### config.mk
export PLATFORM = asap7
export DESIGN_NAME = bcd_conv_scheduler
export DESIGN_NICKNAME = d
export VERILOG_FILES = /design/src/rtl/bcd_conv_scheduler.sv
export SDC_FILE = /design/constraint.sdc
export NUM_CORES = 1
export LEC_CHECK = 0
export BUFFER_PORTS_ARGS = -buffer_cell BUFx3_ASAP7_75t_R
export CAP_MARGIN = 20
export CORE_MARGIN = 1.5
export CORE_UTILIZATION = 55
export CORNER = WC
export DETAILED_ROUTE_END_ITERATION = 8
export HOLD_SLACK_MARGIN = 2.0
export PLACE_DENSITY = 0.87
export SYNTH_ARGS = -nofsm -noshare
export SYNTH_HDL_FRONTEND = slang
export SYNTH_SLANG_ARGS = --single-unit
### constraint.sdc
# times in ps, capacitances in fF
create_clock -name clk_in -period 2130 [get_ports clk_in]
set_clock_uncertainty 5 [all_clocks]
set_input_delay 0 -clock clk_in [delete_from_list [all_inputs] [get_ports clk_in]]
set_output_delay 0 -clock clk_in [all_outputs]
set_load 2 [all_outputs]
### src/rtl/bcd_conv_scheduler.sv
// rtl/bcd_conv_scheduler.sv - shares one binary-to-BCD converter across six DCF77 time fields
// Snapshot, six timed conversions, then one atomic commit to the display registers.
module bcd_conv_scheduler #(
  parameter int CONV_WAIT = 12
) (
  input  logic       clk_in,
  input  logic       GSR,
  input  logic       start,
  input  logic [6:0] f_sec,
  input  logic [6:0] f_min,
  input  logic [6:0] f_hour,
  input  logic [6:0] f_day,
  input  logic [6:0] f_month,
  input  logic [6:0] f_year,
  output logic       conv_sync,
  output logic [6:0] conv_num,
  input  logic [7:0] conv_cifre,
  output logic [7:0] bcd_sec,
  output logic [7:0] bcd_min,
  output logic [7:0] bcd_hour,
  output logic [7:0] bcd_day,
  output logic [7:0] bcd_month,
  output logic [7:0] bcd_year,
  output logic       busy,
  output logic       done,
  output logic [5:0] range_err
);

  localparam int CNT_W = $clog2(CONV_WAIT + 1);

  typedef enum logic [2:0] {S_IDLE, S_LOAD, S_WAIT, S_CAPTURE, S_COMMIT} state_t;

  state_t          state_q, state_d;
  logic [2:0]      idx_q, idx_d;
  logic [CNT_W-1:0] cnt_q, cnt_d;
  logic            pending_q, pending_d;
  logic [5:0][6:0] snap_q, snap_d;
  logic [5:0]      err_q, err_d;
  logic [5:0][7:0] shadow_q, shadow_d;
  logic [5:0][7:0] bcd_q, bcd_d;
  logic [5:0]      range_err_q, range_err_d;
  logic [5:0][6:0] fields;
  logic            take_snap;

  assign fields = {f_year, f_month, f_day, f_hour, f_min, f_sec};

  always_comb begin
    state_d     = state_q;
    idx_d       = idx_q;
    cnt_d       = cnt_q;
    pending_d   = pending_q;
    snap_d      = snap_q;
    err_d       = err_q;
    shadow_d    = shadow_q;
    bcd_d       = bcd_q;
    range_err_d = range_err_q;
    take_snap   = 1'b0;

    case (state_q)
      S_IDLE: begin
        if (start) begin
          take_snap = 1'b1;
          idx_d     = 3'd0;
          state_d   = S_LOAD;
        end
      end
      S_LOAD: begin
        pending_d = pending_q | start;
        cnt_d     = '0;
        state_d   = S_WAIT;
      end
      S_WAIT: begin
        pending_d = pending_q | start;
        cnt_d     = cnt_q + CNT_W'(1);
        if (cnt_q == CNT_W'(CONV_WAIT - 1)) state_d = S_CAPTURE;
      end
      S_CAPTURE: begin
        pending_d         = pending_q | start;
        shadow_d[idx_q]   = conv_cifre;
        if (idx_q == 3'd5) begin
          // bcd_* are loaded here so they are visible during the COMMIT cycle together with done
          bcd_d       = shadow_d;
          range_err_d = err_q;
          state_d     = S_COMMIT;
        end else begin
          idx_d   = idx_q + 3'd1;
          state_d = S_LOAD;
        end
      end
      S_COMMIT: begin
        // A start seen in COMMIT folds into the rerun rather than queuing a third run
        pending_d = 1'b0;
        if (pending_q || start) begin
          take_snap = 1'b1;
          idx_d     = 3'd0;
          state_d   = S_LOAD;
        end else begin
          state_d = S_IDLE;
        end
      end
      default: state_d = S_IDLE;
    endcase

    if (take_snap) begin
      for (int i = 0; i < 6; i++) begin
        if (fields[i] > 7'd99) begin
          snap_d[i] = 7'd99;
          err_d[i]  = 1'b1;
        end else begin
          snap_d[i] = fields[i];
          err_d[i]  = 1'b0;
        end
      end
    end
  end

  always_ff @(posedge clk_in or posedge GSR) begin
    if (GSR) begin
      state_q     <= S_IDLE;
      idx_q       <= 3'd0;
      cnt_q       <= '0;
      pending_q   <= 1'b0;
      snap_q      <= '0;
      err_q       <= '0;
      shadow_q    <= '0;
      bcd_q       <= '0;
      range_err_q <= '0;
    end else begin
      state_q     <= state_d;
      idx_q       <= idx_d;
      cnt_q       <= cnt_d;
      pending_q   <= pending_d;
      snap_q      <= snap_d;
      err_q       <= err_d;
      shadow_q    <= shadow_d;
      bcd_q       <= bcd_d;
      range_err_q <= range_err_d;
    end
  end

  assign conv_sync = (state_q == S_LOAD);
  assign conv_num  = snap_q[idx_q];
  assign busy      = (state_q != S_IDLE);
  assign done      = (state_q == S_COMMIT);
  assign range_err = range_err_q;
  assign bcd_sec   = bcd_q[0];
  assign bcd_min   = bcd_q[1];
  assign bcd_hour  = bcd_q[2];
  assign bcd_day   = bcd_q[3];
  assign bcd_month = bcd_q[4];
  assign bcd_year  = bcd_q[5];

endmodule

==> results.ini, run 1 <==
[outcome]
outcome = completed

[worst_setup_path]
cp.required_ps = 2125
path_class = reg2out
start_kind = register
crit_arrival_ps = 693
cp_max_fo = 29
cp-end-kind = primary output

[power_and_ir_drop]
irDropWorstVdd_mv = 0.390
leakage_nw = 1760
cellPowerDensity_mw_per_mm2 = 801
power_w = 0.000115

[clock_network]
clkLatencyLatePin_ps = 125
cts_root_buffer = BUFx4
clkSinkCount = 153
cts_buffer_depth = 2
cts_tree = done
htreeDepth = 4
cts_buffers = 17
path_clk_slew_ps = 24
cts_setup_buffers = 0
cts.hold.buffers_added = 206

[final_layout]
area_growth_pct = 33.8
antennaDiodeCount = 0
final_core_util_pct = 74.8
finalNetCount = 1235
final_layout_size_suffix_gt1_share_pct = 39.4
layout_common_cells = BUFx2, DFFASRHQNx1, TIEHIx1
final_common_cell = BUFx2
fin_area_sq_um = 144

[drt]
dr_wl_m3_microns = 1480
viasPerCell = 6.77
m2_length_microns = 794
drc = 0
antenna_left = 0
finalWirelength_microns = 2720
first_pass_iters = 4
drt-initial-drc-count = 243
dr_wl_m4_microns = 361
detail_route.wl_per_cell_microns = 2.10
routed.top_layer = M5
vias = 8768

[place]
dpl_worst_slack_ps = 1499
dpl_cell_area_sq_um = 123
portBuffers = 116
hpwl_microns = 1640
finalWeightedCongestion = 0.552

[timing]
hold_viol = 0
fin_setup_tns_ps = 0
fin_crit_ps = 698
setup-violations-final = 0
slew_violations = 0
setup_slack_ps = 1432
tightest_slew_ps = 318
clock.fmax_mhz = 1430
min_period_over_period_pct = 32.8
rsz0062_at_grt = false
maxSlewHeadroom_pct = 0.644

[die]
die_x_microns = 17.0
core_sq_um = 192
rows = 51
initial_core_util_pct = 55.9
dieHeight_microns = 17.0
num_io_pins = 117
die-area_sq_um = 288

[flow_run]
cap_violations = 0

[synthesis]
syn_area_sq_um = 107
synthFlopType = DFFASRHQNx1
synth_warnings = 1
yosysSeqAreaShare_pct = 54.1
ys_async_sr_fraction_pct = 100
ys_types = 39
ys_seq_elements = 153
netlist_instances = 734
syn_avg_cell_area_sq_um = 0.146

[global_routing]
grt_max_degree = 101
overflow = 0
grt_use_total_pct = 11.4
grt_pass1_vias = 8242
grt_pass1_wl_microns = 4190

[hold_path]
hold_class = in2reg

report_power, final:
group	leakage [nW]	internal, W	switching (W)
registers	318	0.0000420	0.000000151
clock network	102	0.0000365	0.0000242
logic	1340	0.00000458	0.00000571
cell usage after synthesis (3+ instances only):
cell / number / area share [%]
AND5x1: 9 / 0.98
NOR2x1: 7 / 0.57
OAI21x1: 5 / 0.54
OA22x2: 4 / 0.54
INVx1: 132 / 5.4
AND3x1: 64 / 5.2
BUFx2: 33 / 2.2
AOI21x1: 9 / 0.98
OA211x2: 3 / 0.33
DFFASRHQNx1: 153 / 54
AO32x1: 6 / 0.65
AO21x1: 84 / 6.9
OAI22x1: 5 / 0.68
OR5x1: 24 / 2.6
OA21x2: 77 / 7.3
OR2x2: 6 / 0.49
AO221x1: 6 / 0.82
BUFx6f: 3 / 0.41
OR4x1: 5 / 0.48
OR3x1: 11 / 0.90
AND2x2: 7 / 0.57
NAND2x1: 48 / 3.9
INVx2: 5 / 0.27
BUFx3: 11 / 0.90
layer usage:
layer / up-vias / track usage, %
M7: - / 0
M6: 0 / 0
M5: 0 / 2.91
M4: 96 / 3.15
M3: 784 / 25.8
M2: 4685 / 23.6
M1: 3203 / -
final timing paths:
| path | depth (start not counted) | slack, ps | from | end |
|---|---|---|---|---|
| setup / recovery | 5 | 1432 | idx_q[1]$_DFFE_PP0P_ | conv_num[4] |
| hold / removal | 6 | 7 | f_sec[5] | snap_q[5]$_DFFE_PP0P_ |
| setup reg to reg | 4 | 1455 | state_q[2]$_DFFE_PP0P_ | bcd_month[0]$_DFFE_PP0P_ |
| hold reg to reg | 1 | 80 | bcd_sec[7]$_DFFE_PP0P_ | bcd_sec[7]$_DFFE_PP0P_ |
| max in group asynchronous | 7 | 1961 | GSR | snap_q[2]$_DFFE_PP0P_ |
| min in group asynchronous | 7 | 20 | GSR | bcd_month[3]$_DFFE_PP0P_ |
through the flow:
step	hold slack [ps]	std cells
after floorplan	3.41	886
after global placement	33.3	1059
after detailed placement	33.5	1059
after CTS	2.08	1296
after global routing	3.18	1296
final	6.85	1296
logic make-up after synthesis:
family | Yosys count | synth area share [%]
AOI/OAI and AO/OA | 203 | 19.3
xor gates and xnor gates | 1 | 0.150
DFF | 153 | 54.1
and+or+nand+nor | 188 | 16.7
other | 1 | 0.0408
buffers and inverters | 188 | 9.75
final cells by class:
| class | count | area [sq um] |
|---|---|---|
| repair buffers | 327 | 25.7 |
| multi-input cells | 392 | 38.8 |
| fillers | 854 | 48.3 |
| clock buffers | 26 | 4.80 |
| well taps | 102 | 2.97 |
| flip-flops and latches | 153 | 58.0 |
| tie cells | 153 | 6.69 |
| inverters | 138 | 6.20 |
| clock inverters | 5 | 0.379 |
sequential cells by signal (all words and copies together), names as in the netlist:
register   cells
err_q          6
range_err      6
bcd_min        8
pending_q      1
snap_q        42
bcd_hour       8
shadow_q      40
bcd_month      8
cnt_q          4
state_q        3
bcd_sec        8
bcd_day        8
idx_q          3
bcd_year       8
worst max-delay path: stages, from the launching register on:
cell and delay, ps:
DFFASRHQNx1 84, BUFx2 75, INVx1 161, AND3x1 131, AO221x1 74, BUFx3 35
(Power assumes the default switching activity.)
==> inputs of run 2 (changes only) <==
CORE_UTILIZATION = 52   (was 55)
clock period = 620 ps   (was 2130 ps; I/O delays follow)
==> run 2 against run 1 <==
Against the previous run: sequential cell count did not move; die area is 4.7% higher; non-clock buffer count up 5; power grew to 3.3 times the previous value; combinational power rose to 3.1 times the previous value; cell count is 0.46% higher; clock power increased to 3.3 times the previous value; cell area is 0.16% higher; critical path depth increased by 1; routed wire length fell by 0.66%; core utilization shrank 3.3 points; sequential share of layout area is 0.066 points lower; critical path type unchanged; largest cell class unchanged.
==> results.ini, run 2 (synthesized netlist as in run 1, its figures left out) <==
[drt]
dr_wl_m4_microns = 371  ; +2.8%
dr_wl_m3_microns = 1450  ; -1.5%
first_pass_iters = 4  ; unchanged
m2_length_microns = 776  ; -2.3%
antenna_left = 0  ; unchanged
drt-initial-drc-count = 283  ; +16%
detail_route.wl_per_cell_microns = 2.07  ; -1.1%
vias = 8874  ; +1.2%
drc = 0  ; unchanged
viasPerCell = 6.82  ; +0.74%
finalWirelength_microns = 2700  ; -0.66%

[global_routing]
grt_pass1_wl_microns = 4190  ; -0.19%
grt_max_degree = 95  ; -5.9%
overflow = 0  ; unchanged
grt_use_total_pct = 10.8  ; -0.65 points
grt_pass1_vias = 8260  ; +0.22%

[place]
dpl_worst_slack_ps = 131  ; -1368 ps
hpwl_microns = 1630  ; -0.86%
finalWeightedCongestion = 0.559  ; +1.2%
portBuffers = 116  ; unchanged

[timing]
setup-violations-final = 0  ; unchanged
rsz0062_at_grt = false
maxSlewHeadroom_pct = 33.5  ; +33 points
hold_viol = 0  ; unchanged
fin_crit_ps = 596
tightest_slew_ps = 213  ; -105 ps
min_period_over_period_pct = 96.1
setup_slack_ps = 24.3  ; -1408 ps
slew_violations = 0  ; unchanged
fin_setup_tns_ps = 0  ; unchanged
clock.fmax_mhz = 1680

[clock_network]
cts_buffers = 17  ; unchanged
cts_buffer_depth = 2  ; unchanged
htreeDepth = 4  ; unchanged
cts_root_buffer = BUFx4
clkSinkCount = 153  ; unchanged
cts_tree = done
clkLatencyLatePin_ps = 126  ; about the same
path_clk_slew_ps = 22  ; about the same

[worst_setup_path]
cp_max_fo = 43  ; +48%
path_buf_inv = 2  ; -1
r2r_cells = 6  ; +2
cp.depth = 6  ; +1
crit_path_max_incr_delay_ps = 94  ; -67 ps
crit_family = simple AND/OR/NAND/NOR gates
cp-end-kind = primary output
cp.required_ps = 615  ; -1510 ps
path_class = reg2out
reg2reg_slack_ps = 116  ; -1339 ps
path_cells = BUFx4, NOR2x1, AND2x2, AO222x2, AO21x1, BUFx3
r2r_end = snap_q[36]$_DFFE_PP0P_
timing.rr.start = state_q[1]$_DFFE_PP0P_
start_kind = register
crit_slowest_cell = BUFx4
crit_arrival_ps = 591  ; -102 ps

[power_and_ir_drop]
irDropWorstVdd_mv = 1.61  ; +310%
comb_power_share_pct = 9.6  ; -0.5 points
p_clk_share_pct = 52.1  ; -0.8 points
p_seq_share_pct = 38.2  ; +1.3 points
swShare_pct = 27.3  ; +1.2 points
p_sw_w = 0.000104  ; +240%
leakage_nw = 1770  ; +0.59%
cellPowerDensity_mw_per_mm2 = 2640  ; +230%
power_w = 0.000379  ; +230%
p_int_w = 0.000274  ; +230%

[die]
rows = 52  ; +2.0%
core_sq_um = 201  ; +4.7%
initial_core_util_pct = 53.4  ; -2.5 points
num_io_pins = 117  ; unchanged
die_x_microns = 17.4  ; +2.3%
die-area_sq_um = 301  ; +4.7%
dieHeight_microns = 17.4  ; +2.3%

[flow_run]
cap_violations = 0  ; unchanged

[outcome]
outcome = completed

[final_layout]
largest_reg_flops = 42  ; unchanged
multi_input_area_sq_um = 38.8  ; unchanged
final_common_cell = BUFx2
antennaDiodeCount = 0  ; unchanged
reg_top3 = snap_q: 42 flops, shadow_q: 40 flops
area_growth_pct = 34.0
final_layout_size_suffix_gt1_share_pct = 39.6  ; +0.20 points
final_core_util_pct = 71.5  ; -3.3 points
seq_area_sq_um = 58.0  ; unchanged
nFillCells = 914  ; +7.0%
regMostFlops = snap_q
layout_common_cells = BUFx2, DFFASRHQNx1, TIEHIx1
finalNetCount = 1240  ; +0.40%

[hold_path]
hold_class = in2async

## run 2: cell count changes in the layout (fill, tap and decap cells not counted), sizes merged
cell | previous run | this run
BUF | 353 | 356
INV | 143 | 144
## run 2: per-layer routing
layer	up-vias	share of wire, %	global-route usage [%]
M1	3212	-	-
M2	4771	29	21.8
M3	777	54	23.8
M4	114	14	3.70
M5	0	3.7	3.17
M6	0	0	0
M7	-	0	0
## run 2: worst min-delay path, delay by kind of cell
family | cells | cell delay [ps]
buffers and inverters | 6 | 172
## run 2: area by class of cell
type | count | area share, %
Tie cell | 153 | 4.66
Clock buffer | 24 | 3.00
Tap cell | 104 | 2.11
Clock inverter | 6 | 0.335
Multi-Input combinational cell | 392 | 27.0
Inverter | 138 | 4.33
Timing Repair Buffer | 332 | 18.2
Sequential cell | 153 | 40.3
## run 2: worst max-delay path by stage
stage,startpoint,to,slack (ps)
2_1_floorplan,idx_q[2]$_DFFE_PP0P_,bcd_day[2]$_DFFE_PP0P_,237
3_3_place_gp,idx_q[2]$_DFFE_PP0P_,shadow_q[1]$_DFFE_PP0P_,141
3_5_place_dp,idx_q[2]$_DFFE_PP0P_,shadow_q[0]$_DFFE_PP0P_,131
4_1_cts,idx_q[0]$_DFFE_PP0P_,conv_num[6],14
5_1_grt,idx_q[0]$_DFFE_PP0P_,conv_num[6],3
6_report,idx_q[0]$_DFFE_PP0P_,conv_num[6],24
## run 2: through the flow
stage | area [sq um] | hold slack, ps | cells
3_5_place_dp | 124 | 33.4 | 1067
4_1_cts | 144 | 2.58 | 1302
5_1_grt | 144 | 2.70 | 1302
3_3_place_gp | 124 | 33.2 | 1067
6_report | 144 | 3.32 | 1302
2_1_floorplan | 114 | 3.41 | 886
## run 2: power groups by stage
stage	clock network (W)	logic (W)	registers, W
final	0.000198	0.0000365	0.000145
after global routing	0.000205	0.0000383	0.000145
after CTS	0.000197	0.0000349	0.000145
after detailed placement	0	0.0000233	0.000148
after global placement	0	0.0000231	0.000148
after floorplan	0	0.0000132	0.000149
## run 2: timing repair
| item | 4_1_cts | 5_1_grt |
|---|---|---|
| endpoints found under the setup margin | 0 | 3 |
| setup buffers | 0 | 0 |
| hold endpoints to repair | 193 | 0 |
| hold buffers | 205 | 0 |
==> inputs of run 3 (changes only) <==
PLACE_DENSITY = 0.78   (was 0.87)
==> run 3 against run 2 <==
Against the previous run: die area is the same; sequential share of layout area shrank 0.098 points; worst hold slack gained 3.1 ps; power grew 2.3%; global-route usage shrank 0.20 points; fmax is essentially flat; worst setup slack lost 0.58 ps; core utilization grew 0.17 points; count of clock-buffer cells in the layout is the same; sequential cell count is the same; cell area grew 0.24%; cell count grew 0.23%.
==> results.ini, run 3 (synthesized netlist as in run 1, its figures left out) <==
[timing]
setup_slack_ps = 23.7  ; -0.580 ps
tightest_slew_ps = 225  ; +12.6 ps
hold_viol = 0  ; unchanged
slew_violations = 0  ; unchanged
fin_setup_tns_ps = 0  ; unchanged
rsz0062_at_grt = false
maxSlewHeadroom_pct = 29.6  ; -3.9 points
min_period_over_period_pct = 96.2  ; about the same
setup-violations-final = 0  ; unchanged
fin_crit_ps = 596  ; +0.580 ps
clock.fmax_mhz = 1680  ; about the same

[place]
hpwl_microns = 1630  ; +0.17%
finalWeightedCongestion = 0.564  ; +0.79%
portBuffers = 116  ; unchanged
dpl_worst_slack_ps = 111  ; -19.3 ps

[worst_setup_path]
path_cells = BUFx4, NOR2x1, AND2x2, AO222x2, AO21x1, BUFx3
crit_path_max_incr_delay_ps = 94  ; about the same
cp.required_ps = 615  ; about the same
path_buf_inv = 2  ; unchanged
r2r_cells = 5  ; -1
timing.rr.start = state_q[1]$_DFFE_PP0P_
crit_family = simple AND/OR/NAND/NOR gates
cp-end-kind = primary output
crit_slowest_cell = BUFx4
r2r_end = bcd_month[1]$_DFFE_PP0P_
reg2reg_slack_ps = 87  ; -29 ps
crit_arrival_ps = 591  ; about the same
path_class = reg2out
start_kind = register
cp_max_fo = 43  ; unchanged

[clock_network]
cts_root_buffer = BUFx4
clkSinkCount = 153  ; unchanged
clkLatencyLatePin_ps = 123  ; -3 ps
cts_buffers = 17  ; unchanged
cts_tree = done
path_clk_slew_ps = 23  ; about the same
htreeDepth = 4  ; unchanged
cts_buffer_depth = 2  ; unchanged

[drt]
drc = 0  ; unchanged
detail_route.wl_per_cell_microns = 2.03  ; -2.3%
vias = 8774  ; -1.1%
drt-initial-drc-count = 168  ; -41%
finalWirelength_microns = 2650  ; -2.0%
viasPerCell = 6.72  ; -1.4%
first_pass_iters = 4  ; unchanged
antenna_left = 0  ; unchanged

[die]
num_io_pins = 117  ; unchanged
die_x_microns = 17.4  ; unchanged
core_sq_um = 201  ; unchanged
dieHeight_microns = 17.4  ; unchanged
initial_core_util_pct = 53.4  ; unchanged
die-area_sq_um = 301  ; unchanged
rows = 52  ; unchanged

[power_and_ir_drop]
swShare_pct = 27.8  ; +0.45 points
leakage_nw = 1780  ; +0.46%
comb_power_share_pct = 9.4  ; -0.2 points
cellPowerDensity_mw_per_mm2 = 2690  ; +2.1%
p_clk_share_pct = 53.3  ; +1.2 points
irDropWorstVdd_mv = 1.52  ; -5.7%
power_w = 0.000388  ; +2.3%
p_sw_w = 0.000108  ; +4.0%
p_seq_share_pct = 37.4  ; -0.8 points
p_int_w = 0.000278  ; +1.7%

[global_routing]
grt_pass1_wl_microns = 4130  ; -1.4%
grt_max_degree = 90  ; -5.3%
overflow = 0  ; unchanged
grt_pass1_vias = 8049  ; -2.6%
grt_use_total_pct = 10.6  ; -0.20 points

[hold_path]
hold_class = in2reg
hold_depth = 5
hold_path_end = err_q[1]$_DFFE_PP0P_
hold_start = f_min[3]

[final_layout]
final_common_cell = BUFx2
nFillCells = 931  ; +1.9%
regMostFlops = snap_q
area_growth_pct = 34.3
finalNetCount = 1241  ; +0.081%
seq_area_sq_um = 58.0  ; unchanged
layout_common_cells = BUFx2, DFFASRHQNx1, TIEHIx1
final_layout_size_suffix_gt1_share_pct = 39.7  ; +0.15 points
largest_reg_flops = 42  ; unchanged
antennaDiodeCount = 0  ; unchanged
reg_top3 = snap_q: 42 flops, shadow_q: 40 flops
multi_input_area_sq_um = 38.8  ; unchanged

[flow_run]
cap_violations = 0  ; unchanged

[outcome]
outcome = completed

-- run 3: area by class of cell --
| class | instances | share of cell area (%) |
|---|---|---|
| Clock buffer | 24 | 3.06 |
| Clock inverter | 8 | 0.486 |
| Inverter | 138 | 4.32 |
| Multi-Input combinational cell | 392 | 26.9 |
| Sequential cell | 153 | 40.3 |
| Tap cell | 104 | 2.10 |
| Tie cell | 153 | 4.64 |
| Timing Repair Buffer | 333 | 18.2 |
-- run 3: power groups by stage --
stage | clock network [W] | registers (W) | logic [W]
after global placement | 0 | 0.000148 | 0.0000232
final | 0.000207 | 0.000145 | 0.0000363
after global routing | 0.000214 | 0.000145 | 0.0000383
after detailed placement | 0 | 0.000148 | 0.0000233
after CTS | 0.000206 | 0.000145 | 0.0000350
after floorplan | 0 | 0.000149 | 0.0000132
-- run 3: how the worst max path moves through the flow --
stage	start	end	slack [ps]	cells past startpoint
floorplan	idx_q[2]$_DFFE_PP0P_	bcd_day[2]$_DFFE_PP0P_	237	6
global placement	state_q[1]$_DFFE_PP0P_	bcd_month[4]$_DFFE_PP0P_	117	5
detailed placement	state_q[1]$_DFFE_PP0P_	bcd_month[5]$_DFFE_PP0P_	111	5
CTS	idx_q[0]$_DFFE_PP0P_	conv_num[6]	12	6
global route	idx_q[0]$_DFFE_PP0P_	conv_num[6]	5	6
finish	idx_q[0]$_DFFE_PP0P_	conv_num[6]	24	6
-- run 3: what timing repair did --
item,4_1_cts,5_1_grt
setup buffers,0,1
endpoints found under the hold margin,188,0
hold buffers,205,0
endpoints found under the setup margin,0,3
-- run 3: worst reg2reg max path, stage delays in order, from the launching register on --
cell and delay, ps:
DFFASRHQNx1 140, INVx2 40, AND3x4 91, NAND2x2 71, INVx2 85, OA21x2 68
-- run 3: metal layers --
| layer | up-vias | wire, microns | global-route usage (%) | part of all wire (%) |
|---|---|---|---|---|
| M1 | 3216 | - | - | - |
| M2 | 4737 | 835 | 22.6 | 32 |
| M3 | 728 | 1400 | 23.4 | 53 |
| M4 | 93 | 324 | 2.68 | 12 |
| M5 | 0 | 85 | 2.76 | 3.2 |
| M6 | 0 | 0 | 0 | 0 |
| M7 | - | 0 | 0 | 0 |
-- run 3: per-stage QoR --
stage / std cells / util [%] / hold WS, ps / instance area, sq um
global route: 1305 / 71.7 / 3.67 / 144
CTS: 1304 / 71.7 / 2.68 / 144
global placement: 1067 / 61.6 / 33.3 / 124
finish: 1305 / 71.7 / 6.44 / 144
floorplan: 886 / - / 3.41 / 114
detailed placement: 1067 / 61.6 / 33.5 / 124
